--- src/rtl/lcd_pkg.sv ---
// Shared constants and FSM encoding for the LCD window address sequencer.
// Latency: none (declarations only).
// Backpressure: not applicable.
package lcd_pkg;

    localparam int ADDR_WIDTH_DEF = 17;
    localparam int DIM_WIDTH_DEF  = 9;

    typedef enum logic {
        ST_IDLE = 1'b0,
        ST_RUN  = 1'b1
    } state_t;

endpackage

--- src/rtl/lcd_axis_cnt.sv ---
// Single-axis pixel/line counter: counts 0..last, wraps to 0, flags terminal count.
// Latency: count updates one cycle after inc; tc is combinational on the count.
// Backpressure: advances only when inc is high; clr holds it at zero.
module lcd_axis_cnt
    import lcd_pkg::*;
#(
    parameter int WIDTH = DIM_WIDTH_DEF
) (
    input  logic             clk,
    input  logic             rstn,
    input  logic             clr,
    input  logic             inc,
    input  logic [WIDTH-1:0] last,
    output logic [WIDTH-1:0] cnt,
    output logic             tc
);

    assign tc = (cnt == last);

    // Count up on inc, wrap to zero after the terminal value, clear dominates.
    always_ff @(posedge clk or negedge rstn) begin
        if (!rstn) begin
            cnt <= '0;
        end else if (clr) begin
            cnt <= '0;
        end else if (inc) begin
            cnt <= tc ? '0 : cnt + WIDTH'(1);
        end
    end

endmodule

--- src/rtl/lcd_addr_seq.sv ---
// Rectangular-window frame-buffer read address generator with optional looping.
// Latency: first address the cycle after start; one address per accepted transfer, no bubbles.
// Backpressure: addr/line_last/frame_last hold while addr_ready is low.
module lcd_addr_seq
    import lcd_pkg::*;
#(
    parameter int ADDR_WIDTH = ADDR_WIDTH_DEF,
    parameter int DIM_WIDTH  = DIM_WIDTH_DEF
) (
    input  logic                  clk,
    input  logic                  rstn,
    input  logic                  start,
    input  logic                  abort,
    input  logic                  loop_en,
    input  logic [ADDR_WIDTH-1:0] base,
    input  logic [DIM_WIDTH-1:0]  width,
    input  logic [DIM_WIDTH-1:0]  height,
    input  logic [ADDR_WIDTH-1:0] stride,
    output logic [ADDR_WIDTH-1:0] addr,
    output logic                  addr_valid,
    input  logic                  addr_ready,
    output logic                  line_last,
    output logic                  frame_last,
    output logic                  busy,
    output logic                  frame_done
);

    state_t                state;
    logic [ADDR_WIDTH-1:0] base_q;
    logic [ADDR_WIDTH-1:0] stride_q;
    logic [ADDR_WIDTH-1:0] line_base;
    logic [ADDR_WIDTH-1:0] addr_q;
    logic [DIM_WIDTH-1:0]  width_q;
    logic [DIM_WIDTH-1:0]  height_q;
    logic [DIM_WIDTH-1:0]  x_last;
    logic [DIM_WIDTH-1:0]  y_last;
    logic [DIM_WIDTH-1:0]  x_cnt;
    logic [DIM_WIDTH-1:0]  y_cnt;
    logic                  x_tc;
    logic                  y_tc;
    logic                  valid_q;
    logic                  busy_q;
    logic                  done_q;
    logic                  xfer;
    logic                  cnt_clr;
    logic                  start_ok;
    logic                  dims_ok;

    assign xfer     = valid_q & addr_ready;
    assign cnt_clr  = (state == ST_IDLE);
    assign x_last   = width_q - DIM_WIDTH'(1);
    assign y_last   = height_q - DIM_WIDTH'(1);
    assign start_ok = start & ~abort;
    assign dims_ok  = (width != '0) && (height != '0);

    // Counters sit at zero in IDLE so every accepted start begins at the top-left pixel.
    lcd_axis_cnt #(.WIDTH(DIM_WIDTH)) u_x_cnt (
        .clk  (clk),
        .rstn (rstn),
        .clr  (cnt_clr),
        .inc  (xfer),
        .last (x_last),
        .cnt  (x_cnt),
        .tc   (x_tc)
    );

    lcd_axis_cnt #(.WIDTH(DIM_WIDTH)) u_y_cnt (
        .clk  (clk),
        .rstn (rstn),
        .clr  (cnt_clr),
        .inc  (xfer & x_tc),
        .last (y_last),
        .cnt  (y_cnt),
        .tc   (y_tc)
    );

    // Flags derive from the counter registers; gating with valid keeps them low in IDLE.
    assign line_last  = valid_q & x_tc;
    assign frame_last = valid_q & x_tc & y_tc;

    assign addr       = addr_q;
    assign addr_valid = valid_q;
    assign busy       = busy_q;
    assign frame_done = done_q;

    // Control FSM plus address generation; abort is applied last so it overrides loop reload.
    always_ff @(posedge clk or negedge rstn) begin
        if (!rstn) begin
            state     <= ST_IDLE;
            base_q    <= '0;
            stride_q  <= '0;
            width_q   <= '0;
            height_q  <= '0;
            line_base <= '0;
            addr_q    <= '0;
            valid_q   <= 1'b0;
            busy_q    <= 1'b0;
            done_q    <= 1'b0;
        end else begin
            done_q <= 1'b0;
            case (state)
                ST_IDLE: begin
                    if (start_ok) begin
                        if (dims_ok) begin
                            base_q    <= base;
                            stride_q  <= stride;
                            width_q   <= width;
                            height_q  <= height;
                            line_base <= base;
                            addr_q    <= base;
                            valid_q   <= 1'b1;
                            busy_q    <= 1'b1;
                            state     <= ST_RUN;
                        end else begin
                            // Empty window: report completion without emitting addresses.
                            done_q <= 1'b1;
                        end
                    end
                end
                ST_RUN: begin
                    if (xfer) begin
                        if (frame_last) begin
                            done_q <= 1'b1;
                            if (loop_en) begin
                                line_base <= base_q;
                                addr_q    <= base_q;
                            end else begin
                                valid_q <= 1'b0;
                                busy_q  <= 1'b0;
                                state   <= ST_IDLE;
                            end
                        end else if (line_last) begin
                            line_base <= line_base + stride_q;
                            addr_q    <= line_base + stride_q;
                        end else begin
                            addr_q <= addr_q + ADDR_WIDTH'(1);
                        end
                    end
                    if (abort) begin
                        valid_q <= 1'b0;
                        busy_q  <= 1'b0;
                        state   <= ST_IDLE;
                    end
                end
                default: begin
                    valid_q <= 1'b0;
                    busy_q  <= 1'b0;
                    state   <= ST_IDLE;
                end
            endcase
        end
    end

endmodule

--- config.mk ---
export PLATFORM = asap7
export DESIGN_NAME = lcd_addr_seq
export DESIGN_NICKNAME = d
export VERILOG_FILES = /design/src/rtl/lcd_pkg.sv /design/src/rtl/lcd_axis_cnt.sv /design/src/rtl/lcd_addr_seq.sv
export SDC_FILE = /design/constraint.sdc
export NUM_CORES = 1
export LEC_CHECK = 0
export BUFFER_PORTS_ARGS = -buffer_cell BUFx2_ASAP7_75t_R
export CAP_MARGIN = 20
export CORE_UTILIZATION = 45
export CORNER = WC
export CTS_CLUSTER_DIAMETER = 40
export DETAILED_ROUTE_END_ITERATION = 12
export PLACE_DENSITY_LB_ADDON = 0.08
export SYNTH_ARGS = -nofsm -noshare
export SYNTH_HDL_FRONTEND = slang
export SYNTH_SLANG_ARGS = --single-unit
--- constraint.sdc ---
# times in ps, capacitances in fF
create_clock -name clk -period 790 [get_ports clk]
set_input_delay 118.5 -clock clk [delete_from_list [all_inputs] [get_ports clk]]
set_output_delay 118.5 -clock clk [all_outputs]
set_load 1 [all_outputs]
* Yosys cells after proc, flatten, opt, wreduce, memory -nomap -nowiden *
Index checks and enable logic that the tools add are counted.

word-level totals
  register bits = 107
  output and inout port bits = 22
  word-level logic and storage cells = 78

operators by class
  add/subtract/negate cells = 6
  equal/unequal tests = 11
  muxes and demuxes = 36
  bitwise gates (word level) = 7
  reduce and logical (&&, ||, !) cells = 7

operator list
  operator                                          count
  2-to-1 mux 17 bit                                 9
  one-hot mux 17 bit (2 select lines)               2
  2-to-1 mux 9 bit                                  6
  adder 9 x 1 -> 9 bit, second input constant       2
  == test 9 bit                                     2
  nonzero test 9 bit                                2
  subtractor 9 x 1 -> 9 bit, second input constant  2
  adder 17 x 1 -> 17 bit, second input constant     1
  adder 17 bit                                      1
  2-to-1 mux 1 bit                                  16
  != test 3 bit, second input constant              4
  AND reduction 5 bit                               2
  != test 2 x 1 -> 1 bit, second input constant     4
  one-hot mux 1 bit (2 select lines)                3
  AND 1 bit                                         5
  AND reduction 4 bit                               1
  != test 3 x 2 -> 1 bit, second input constant     1
  AND reduction 3 bit                               1
  inverter 1 bit                                    2
  logical AND 1 bit                                 1

* Longest topological paths before layout *
Gate-level depths: netlist of the first run.

  depth in word-level cells = 8
  mapped depth = 12
  gate-level depth less buffers = 10

* Cells and area by module *
Synthesis of the first run repeated with hierarchy kept, for this count alone.

second synthesis, totals
  cell total of the unflattened synthesis = 801
  area total of the unflattened synthesis = 111.887 um^2

modules (own cells, without submodules)
  module        times used  cells an instance  area each (um^2)  seq. area each (um^2)
  lcd_addr_seq  1           657                92.087            33.738
  lcd_axis_cnt  2           72                 9.900             3.412

* Worst setup path before layout of the first run *
Ideal clock, no wire load.

  kind = register to register
  start point = register width_q[2]
  end point = register addr_q[15], in the netlist addr[15]
  library setup time = 36.6 ps
  arrival time = 634.0 ps
  data required time = 753.4 ps
  slack = 119.4 ps
  cell stages (with the launch flop) = 11
  path buffers = 2
  clock period less this slack = 670.6 ps
  path through = DFFASRHQNx1 -> AND4x1 -> BUFx3 -> XOR2x2 -> OR4x1 -> OR5x1 -> BUFx3 -> OR4x1 -> AO22x1 -> OR5x1 -> NAND2x1

between the ends
  longest elaborated chain between the ends = 7

ends and longest elaborated chain
  element                                                RTL line                                 text
  from (decl)                                            lcd_addr_seq.sv:33                       logic [DIM_WIDTH-1:0] width_q;
  from (signal assigned)                                 lcd_addr_seq.sv:107                      width_q <= width;
  subtractor 9 x 1 -> 9 bit (*)                          lcd_addr_seq.sv:51                       assign x_last = width_q - DIM_WIDTH'(1);
  == test 9 bit (*)                                      lcd_axis_cnt.sv:18                       assign tc = (cnt == last);
  AND 1 bit (*)                                          lcd_addr_seq.sv:78, lcd_addr_seq.sv:79
  2-to-1 mux 17 bit / AND 1 bit (equally long branches)  lcd_addr_seq.sv:132, lcd_addr_seq.sv:79
  2-to-1 mux 17 bit                                      lcd_addr_seq.sv:122                      if (frame_last) begin
  2-to-1 mux 17 bit                                      lcd_addr_seq.sv:121                      if (xfer) begin
  one-hot mux 17 bit (2 select lines)                    lcd_addr_seq.sv:101                      case (state)
  to (signal assigned)                                   lcd_addr_seq.sv:126                      addr_q <= base_q;
  to (signal assigned)                                   lcd_addr_seq.sv:134                      addr_q <= line_base + stride_q;
  to (signal assigned)                                   lcd_addr_seq.sv:136                      addr_q <= addr_q + ADDR_WIDTH'(1);
  to (decl)                                              lcd_addr_seq.sv:32                       logic [ADDR_WIDTH-1:0] addr_q;

Mark *: on every way between the ends. The rest lies on a longest branch, timed or not. The select of a mux whose other input is x is not followed.
A chain may end at the register's enable or synchronous reset.

* Worst setup path in the final report of the first run *
  start point = register height_q[4]
  end point = output frame_last

between the ends
  longest elaborated chain between the ends = 3

ends and longest elaborated chain
  element                    RTL line             text
  from (decl)                lcd_addr_seq.sv:34   logic [DIM_WIDTH-1:0] height_q;
  from (signal assigned)     lcd_addr_seq.sv:108  height_q <= height;
  subtractor 9 x 1 -> 9 bit  lcd_addr_seq.sv:52   assign y_last = height_q - DIM_WIDTH'(1);
  == test 9 bit              lcd_axis_cnt.sv:18
  AND 1 bit                  lcd_addr_seq.sv:79   assign frame_last = valid_q & x_tc & y_tc;
  to (decl)                  lcd_addr_seq.sv:23   output logic frame_last,

No other way between the ends.

==> results of run 1 <==
cells in the mapped netlist (all sizes together) (24+ instances only):
library cell	count	share of area (%)
DFFASRHQN	107	33
AO21	105	7.6
BUF	67	4.1
INV	67	2.4
NOR2	62	4.5
NAND2	59	4.2
AND3	47	3.4
OR3	42	3.0
OA21	37	3.1
XNOR2	37	4.9
AND2	31	2.2
XOR2	27	3.6
AOI21	25	2.4
OAI21	24	2.3
logic make-up (layout without fill, tap and decap cells):
family          count (synthesis)  after routing  share of synthesized area (%)
simple gates                  326            326                           25.4
flops                         107            107                           33.4
fa+ha+maj                      10             10                           1.14
compound gates                272            272                           25.1
xor+xnor                       64             64                           8.47
other cells                     1            107                         0.0360
buf+inv                       134            195                           6.51
report_power, final:
group | internal, uW | switching, uW | total [uW]
clock | 20.2 | 47.4 | 67.6
sequential | 145 | 52.0 | 198
combinational | 187 | 166 | 354
total | 353 | 265 | 619
metrics by stage:
stage / setup WS, ps / total power, uW / cells / hold slack (ps) / utilization, %
final: 21.7 / 619 / 1201 / 36.1 / 51.0
after CTS: 3.73 / 618 / 1191 / 32.0 / 50.7
after floorplan: 119 / 502 / 1020 / 79.6 / -
after global placement: 76.5 / 551 / 1176 / 82.5 / 50.0
after detailed placement: 69.8 / 551 / 1176 / 83.2 / 50.0
after global routing: 6.06 / 643 / 1201 / 28.9 / 51.0
sequential cells by signal, indices dropped and copies added, names as in the netlist:
name	flops
addr	17
u_y_cnt.cnt	9
line_base	17
frame_done	1
busy	1
base_q	17
stride_q	17
state	1
u_x_cnt.cnt	9
height_q	9
width_q	9
worst paths after layout:
path | from | to | slack, ps
worst min register to register | base_q[15] | base_q[15] | 82
worst max register to register | addr[0] | addr[15] | 81
worst min-delay path | stride[5] | stride_q[5] | 36
min in group asynchronous | rstn | stride_q[1] | 38
worst max-delay path | height_q[4] | frame_last | 22
max in group asynchronous | rstn | line_base[16] | 560
per-layer routing:
layer	track usage (%)	vias up	part of all wire (%)
M2	25.6	5320	42
M1	-	3439	-
M6	0	0	0
M5	1.87	0	2.1
M3	19.6	513	48
M7	0	-	0
M4	2.20	63	8.4
timing repair:
| action | CTS | global route |
|---|---|---|
| hold buffers | 0 | 0 |
| cloned | 0 | 0 |
| pin swaps | 0 | 1 |
| resized for setup | 2 | 1 |
| setup buffers | 0 | 10 |
| setup endpoints to repair | 1 | 1 |
area by class of cell:
cell class                      instances  area, um^2
Tie cell                              107        4.68
Clock buffer                            9       0.919
Inverter                               67        2.95
Fill cell                            1492         130
Clock inverter                          6        1.01
Sequential cell                       107        40.6
Timing Repair Buffer                  113        8.54
Tap cell                              120        3.50
Multi-Input combinational cell        672        73.1
==> results.ini, run 1 <==
[cts]
clkSlewWorstSetupHoldPaths_ps = 54
clock-sinks = 107
tritoncts = done
cts_buffer_depth = 2
h-tree-depth = 3
insertion_delay_ps = 104
numCtsBuffers = 9
cts_root_buf = BUFx4

[placed_design]
io_buffers = 79
hpwl_um = 2160
dpl-instance-area_um2 = 133
gp_congestion = 0.567

[route]
m3_length_um = 1370
post_drt_via_cell_ratio = 7.77
ant_nets = 0
vias = 9335
wl_per_cell_um = 2.40
drt-total-wl_um = 2880
wl_m4_um = 242
first_pass_iters = 4
drt_iter0_drc = 284
drc = 0
drt-m2-wl_um = 1210

[sta]
finalSetupViolations = 0
hold_violations = 0
post-route-min-period_ps = 768
worst_slew_pin_slew_ps = 229
max_freq_mhz = 1300
rsz0062_at_grt = false
fin_skew_ps = 10.1
period_share_pct = 97.3
fin_setup_tns_ps = 0
maxSlewViolCount = 0
timing.slew.headroom_pct = 28.4

[grt]
gr-total-overflow = 0
grt_pass1_wl_um = 4380
grt_pass1_vias = 8170
track_usage_pct = 10.0
grt_max_degree = 63

[die]
die_w_um = 18.4
coreArea_um2 = 265
io_pins = 80
fp.dieH_um = 18.4
fp-row-count = 60
start_util_pct = 45.8
dieArea_um2 = 340

[logic_synthesis]
yosys_warnings = 1
post_synth_num_cell_types = 41
async_reset_ff_share_pct = 100
avgSynthCellArea_um2 = 0.133
syn_area_um2 = 122
syn_inst = 914
ys_ff_latch = 107
seq_area_frac_synth_pct = 33.4
yosys_most_used_dff = DFFASRHQNx1

[critical_path]
critPathMaxStageDelay_ps = 118
cp.depth = 7
crit_family = simple AND/OR/NAND/NOR gates
crit_required_ps = 672
crit_type = flip-flop to output port
rr_worst_depth = 8
path_cells = AND5x1 > XNOR2x2 > OR3x1 > AO221x1 > NOR2x2 > AND2x2 > BUFx2
cp.arrival_ps = 650
start_kind = flip-flop
cp_max_fo = 7
end_kind = output port
cp_slowest_cell = DFFASRHQNx1
path_buf_inv = 1

[flow_run]
cap_violations = 0

[worst_hold_path]
worstHoldPathType = primary input to flip-flop
whs_path_depth = 2

[cells_and_area]
drive_above_1_share_pct = 30.0
mostFrequentLayoutCells = DFFASRHQNx1, TIEHIx1, BUFx2
syn2layout_area_growth_pct = 11.3
nets = 1136
n_antenna_cell = 0
final_area_um2 = 135

[power]
powerDensity_nw_per_um2 = 4580
ir_worst_vdd_mv = 1.94
power.leakage_uw = 1.25

[outcome]
outcome = finished clean

(Power assumes the default switching activity.)
==> run 2: changes to the inputs <==
--- a/config.mk
+++ b/config.mk
@@ -14,4 +14,6 @@
 export PLACE_DENSITY_LB_ADDON = 0.08
 export SYNTH_ARGS = -nofsm -noshare
 export SYNTH_HDL_FRONTEND = slang
+export SYNTH_HIERARCHICAL = 1
+export SYNTH_MINIMUM_KEEP_SIZE = 0
 export SYNTH_SLANG_ARGS = --single-unit
==> constraint.sdc (replaced) <==
# times in ps, capacitances in fF
create_clock -name clk -period 790 [get_ports clk]
set_input_delay 158 -clock clk [delete_from_list [all_inputs] [get_ports clk]]
set_output_delay 158 -clock clk [all_outputs]
set_load 1 [all_outputs]
==> results.ini, run 2 <==
[sta]
rsz0062_at_grt = true
worst_slew_pin_slew_ps = 230
maxSlewViolCount = 0
setup_slack_ps = -23.8
fin_skew_ps = 8.54
hold_violations = 0
fin_hold_ws_ps = 73.4
period_share_pct = 103
max_freq_mhz = 1230
finalSetupViolations = 1
post-route-min-period_ps = 814
timing.slew.headroom_pct = 28.3

[placed_design]
dpl-instance-area_um2 = 124
io_buffers = 79
hpwl_um = 1850
gp_congestion = 0.557

[critical_path]
crit_required_ps = 632
cp.arrival_ps = 656
end_kind = output port
path_cells = AND3x2 > AND3x4 > AND3x4 > XNOR2x2 > XNOR2x2 > OR3x1 > NOR3x1 > INVx6 > OR3x1 > BUFx6f > INVx6 > BUFx6f
start_kind = flip-flop
critPathMaxStageDelay_ps = 95
crit_type = flip-flop to output port
cp_slowest_cell = DFFASRHQNx1
cp_max_fo = 3

[route]
first_pass_iters = 4
drt-total-wl_um = 2550
drc = 0
vias = 8222
wl_per_cell_um = 2.30
drt_iter0_drc = 195
post_drt_via_cell_ratio = 7.42
ant_nets = 0

[power]
internal_power_uw = 334
powerDensity_nw_per_um2 = 4270
combinationalPowerShare_pct = 54.1
clockPowerShare_pct = 12.6
ir_worst_vdd_mv = 1.42
power.leakage_uw = 1.27
seq_power_share_pct = 33.3
swShare_pct = 39.1
p_sw_uw = 215

[cts]
clock-sinks = 107
numCtsBuffers = 9
insertion_delay_ps = 98
cts_buffer_depth = 2
tritoncts = done
cts_hold_buf = 0
h-tree-depth = 3
clkSlewWorstSetupHoldPaths_ps = 45
cts_root_buf = BUFx4

[logic_synthesis]
yosys_warnings = 34
avgSynthCellArea_um2 = 0.141
syn_inst = 791
syn_area_um2 = 111

[cells_and_area]
drive_above_1_share_pct = 38.9
n_fill_cell = 1379
multi_input_area_um2 = 65.6
final_area_um2 = 129
mostFrequentLayoutCells = BUFx2, DFFASRHQNx1, TIEHIx1
nets = 1049
syn2layout_area_growth_pct = 15.4
final_common_cell = BUFx2
regArea_um2 = 40.6
n_antenna_cell = 0

[flow_run]
cap_violations = 0

[grt]
grt_max_degree = 58
track_usage_pct = 9.58
grt_pass1_wl_um = 3890
gr-total-overflow = 0
grt_pass1_vias = 7257

[die]
start_util_pct = 46.2
dieArea_um2 = 315
fp.dieH_um = 17.7
coreArea_um2 = 241
io_pins = 80
fp-row-count = 57
die_w_um = 17.7

[outcome]
violations = setup timing
outcome = complete, but fails checks

[worst_hold_path]
worstHoldPathType = primary input to asynchronous set/reset pin

[run 2: changes by cell type in the layout (fill, tap and decap cells not counted), moves of 14 or more]
cell,previous run,this run
AND3x1,47,16
NAND2x1,59,40
AO21x1,104,87
OA21x2,37,20
INVx1,66,52
XNOR2x2,35,55
[run 2: critical path, delay by kind of cell, from the launching register on]
kind          cells  cell delay (ps)
flops             1               95
buf+inv           4               83
xor+xnor          2               96
simple gates      6              282
[run 2: repair_timing]
action / in CTS / in global routing
pin swaps: 9 / 10
setup buffers: 7 / 13
gates resized for setup: 19 / 11
gates cloned: 1 / 2
endpoints found under the setup margin: 3 / 19
[run 2: power by group through the flow]
stage	clock [uW]	combinational [uW]	sequential (uW)
2_1_floorplan	0	256	176
3_3_place_gp	0	291	186
3_5_place_dp	0	292	185
4_1_cts	70.8	294	183
5_1_grt	73.7	310	186
6_report	69.5	297	183
[run 2: routing by layer]
layer  vias up  part of all wire [%]  track usage (%)  wire length (um)
M2        4673                    41             23.9              1040
M6           0                     0                0                 0
M3         437                    49             18.9              1240
M5           0                   2.3             2.05                58
M7           -                     0                0                 0
M4          49                   8.1             1.99               206
M1        3063                     -                -                 -
[run 2: worst paths after layout]
| path | slack, ps | from | endpoint | cells past startpoint |
|---|---|---|---|---|
| max in group asynchronous | 548 | rstn | base_q[10] | 2 |
| worst max-delay path | -24 | height_q[1] | frame_last | 12 |
| min in group clk | 81 | stride[8] | stride_q[8] | 2 |
| worst max register to register | 11 | height_q[1] | line_base[13] | 16 |
| worst min-delay path | 73 | rstn | u_x_cnt/cnt[6] | 1 |
| worst min register to register | 89 | line_base[16] | line_base[16] | 1 |
[run 2: metrics by stage]
step                total power [uW]  utilization (%)  setup WS, ps  setup TNS, ps  std cells
floorplan                        432                -         -22.0           -284        895
global placement                 477             51.5          11.2              0       1070
detailed placement               477             51.5          5.85              0       1070
CTS                              548             52.7         -29.5          -47.1       1093
global route                     570             53.4         -50.7           -112       1108
finish                           550             53.4         -23.8          -23.8       1108
[run 2: final cells by class]
| class | count | area share, % |
|---|---|---|
| Inverter | 57 | 2.10 |
| Tie cell | 107 | 3.64 |
| Clock inverter | 1 | 0.0567 |
| Multi-Input combinational cell | 580 | 51.0 |
| Tap cell | 114 | 2.58 |
| Timing Repair Buffer | 128 | 7.88 |
| Sequential cell | 107 | 31.5 |
| Clock buffer | 14 | 1.26 |
==> run 3: changes to the inputs <==
--- a/config.mk
+++ b/config.mk
@@ -7,9 +7,9 @@
 export LEC_CHECK = 0
 export BUFFER_PORTS_ARGS = -buffer_cell BUFx2_ASAP7_75t_R
 export CAP_MARGIN = 20
-export CORE_UTILIZATION = 45
+export CORE_UTILIZATION = 35
 export CORNER = WC
-export CTS_CLUSTER_DIAMETER = 40
+export CTS_BUF_LIST = BUFx16f_ASAP7_75t_R
 export DETAILED_ROUTE_END_ITERATION = 12
 export PLACE_DENSITY_LB_ADDON = 0.08
 export SYNTH_ARGS = -nofsm -noshare
==> results.ini, run 3 (synthesis results as in run 2) <==
[outcome]
outcome = finished clean

[die]
die_w_um = 19.8
coreArea_um2 = 312
io_pins = 80
start_util_pct = 35.7
fp.dieH_um = 19.8
dieArea_um2 = 394
fp-row-count = 65

[sta]
worst_slew_pin_slew_ps = 272
fin_skew_ps = 6.32
period_share_pct = 98.4
maxSlewViolCount = 0
max_freq_mhz = 1290
fin_setup_tns_ps = 0
finalSetupViolations = 0
rsz0062_at_grt = true
post-route-min-period_ps = 777
timing.slew.headroom_pct = 14.9
hold_violations = 0

[route]
drt_iter0_drc = 241
ant_nets = 0
first_pass_iters = 4
drt-m2-wl_um = 1160
drc = 0
vias = 8264
wl_per_cell_um = 2.45
wl_m4_um = 164
post_drt_via_cell_ratio = 7.41
drt-total-wl_um = 2730
m3_length_um = 1340

[critical_path]
crit_type = flip-flop to flip-flop
cp_max_fo = 6
start_kind = flip-flop
crit_required_ps = 828
end_kind = flip-flop
cp.arrival_ps = 815

[power]
clockPowerShare_pct = 19.7
internal_power_uw = 370
power_uw = 601
ir_worst_vdd_mv = 1.43
powerDensity_nw_per_um2 = 4610
p_sw_uw = 230
seq_power_share_pct = 30.8
swShare_pct = 38.2
combinationalPowerShare_pct = 49.5
power.leakage_uw = 1.30

[cells_and_area]
syn2layout_area_growth_pct = 17.0
mostFrequentLayoutCells = BUFx2, DFFASRHQNx1, TIEHIx1
fin_cells = 1116
drive_above_1_share_pct = 38.4
n_antenna_cell = 0
final_common_cell = BUFx2
final_util_pct = 41.8
n_fill_cell = 1608
nets = 1040

[worst_hold_path]
worstHoldPathType = flip-flop to flip-flop

[flow_run]
cap_violations = 0

[grt]
track_usage_pct = 8.54
grt_pass1_vias = 7462
grt_max_degree = 66
grt_pass1_wl_um = 4140
gr-total-overflow = 0

[cts]
h-tree-depth = 3
cts_hold_buf = 0
tritoncts = done
cts_buffer_depth = 2
cts_root_buf = BUFx16f
insertion_delay_ps = 71
clkSlewWorstSetupHoldPaths_ps = 20
numCtsBuffers = 9
clock-sinks = 107

[placed_design]
gp_congestion = 0.545
hpwl_um = 2010
io_buffers = 79
dp.cells = 1091

run 3: repair_timing:
action                     CTS  global route
setup buffers                5             2
setup endpoints to repair    2            20
gates cloned                 1             1
pin swaps                    6             7
resized for setup           17             7
run 3: critical path: stages (launching register included):
cell,delay [ps]
DFFASRHQNx1,87
AND3x2,50
AND3x4,43
AND3x4,42
XNOR2x2,54
XNOR2x2,41
OR3x1,56
NOR3x2,33
INVx6,15
OR3x1,53
BUFx2,38
OA211x2,61
BUFx2,51
OA211x2,63
OAI21x1,13
OA211x2,40
run 3: final cells by class:
class	count	area, um^2	area share [%]
tie cells	107	4.68	3.59
clock inverters	7	0.846	0.648
well taps	130	3.79	2.91
multi-input cells	579	65.6	50.3
flip-flops and latches	107	40.6	31.1
clock buffers	9	2.89	2.21
inverters	57	2.68	2.06
repair buffers	120	9.40	7.21
run 3: layer usage:
layer  global-route usage [%]  vias to the layer above  part of all wire [%]
M7                          0                        -                     0
M6                          0                        0                     0
M5                       1.57                        0                   2.2
M4                       1.94                       64                   6.0
M3                       17.5                      369                    49
M2                       20.4                     4789                    43
M1                          -                     3042                     -
run 3: power groups by stage:
stage | registers [uW] | logic [uW] | clock network [uW]
after floorplan | 176 | 256 | 0
after global placement | 187 | 296 | 0
after detailed placement | 186 | 295 | 0
after CTS | 185 | 297 | 121
after global routing | 188 | 312 | 125
final | 185 | 298 | 118
run 3: path summary, 6_finish.rpt:
check / cells past startpoint / to / startpoint / slack (ps)
hold reg to reg: 1 / base_q[10] / base_q[10] / 92
setup / recovery: 15 / addr[11] / height_q[2] / 13
hold / removal: 1 / base_q[10] / base_q[10] / 92
min in group asynchronous: 1 / stride_q[0] / rstn / 126
setup reg to reg: 15 / addr[11] / height_q[2] / 13
max in group asynchronous: 2 / addr[7] / rstn / 468
run 3: stage by stage:
stage          setup slack [ps]  hold slack (ps)  cell area (um^2)
2_1_floorplan             -22.0             82.9               117
3_3_place_gp               13.8             91.3               125
6_report                   12.9             92.3               130
3_5_place_dp               13.2             91.3               125
5_1_grt                   -4.33             96.5               130
4_1_cts                  -0.983             91.2               130
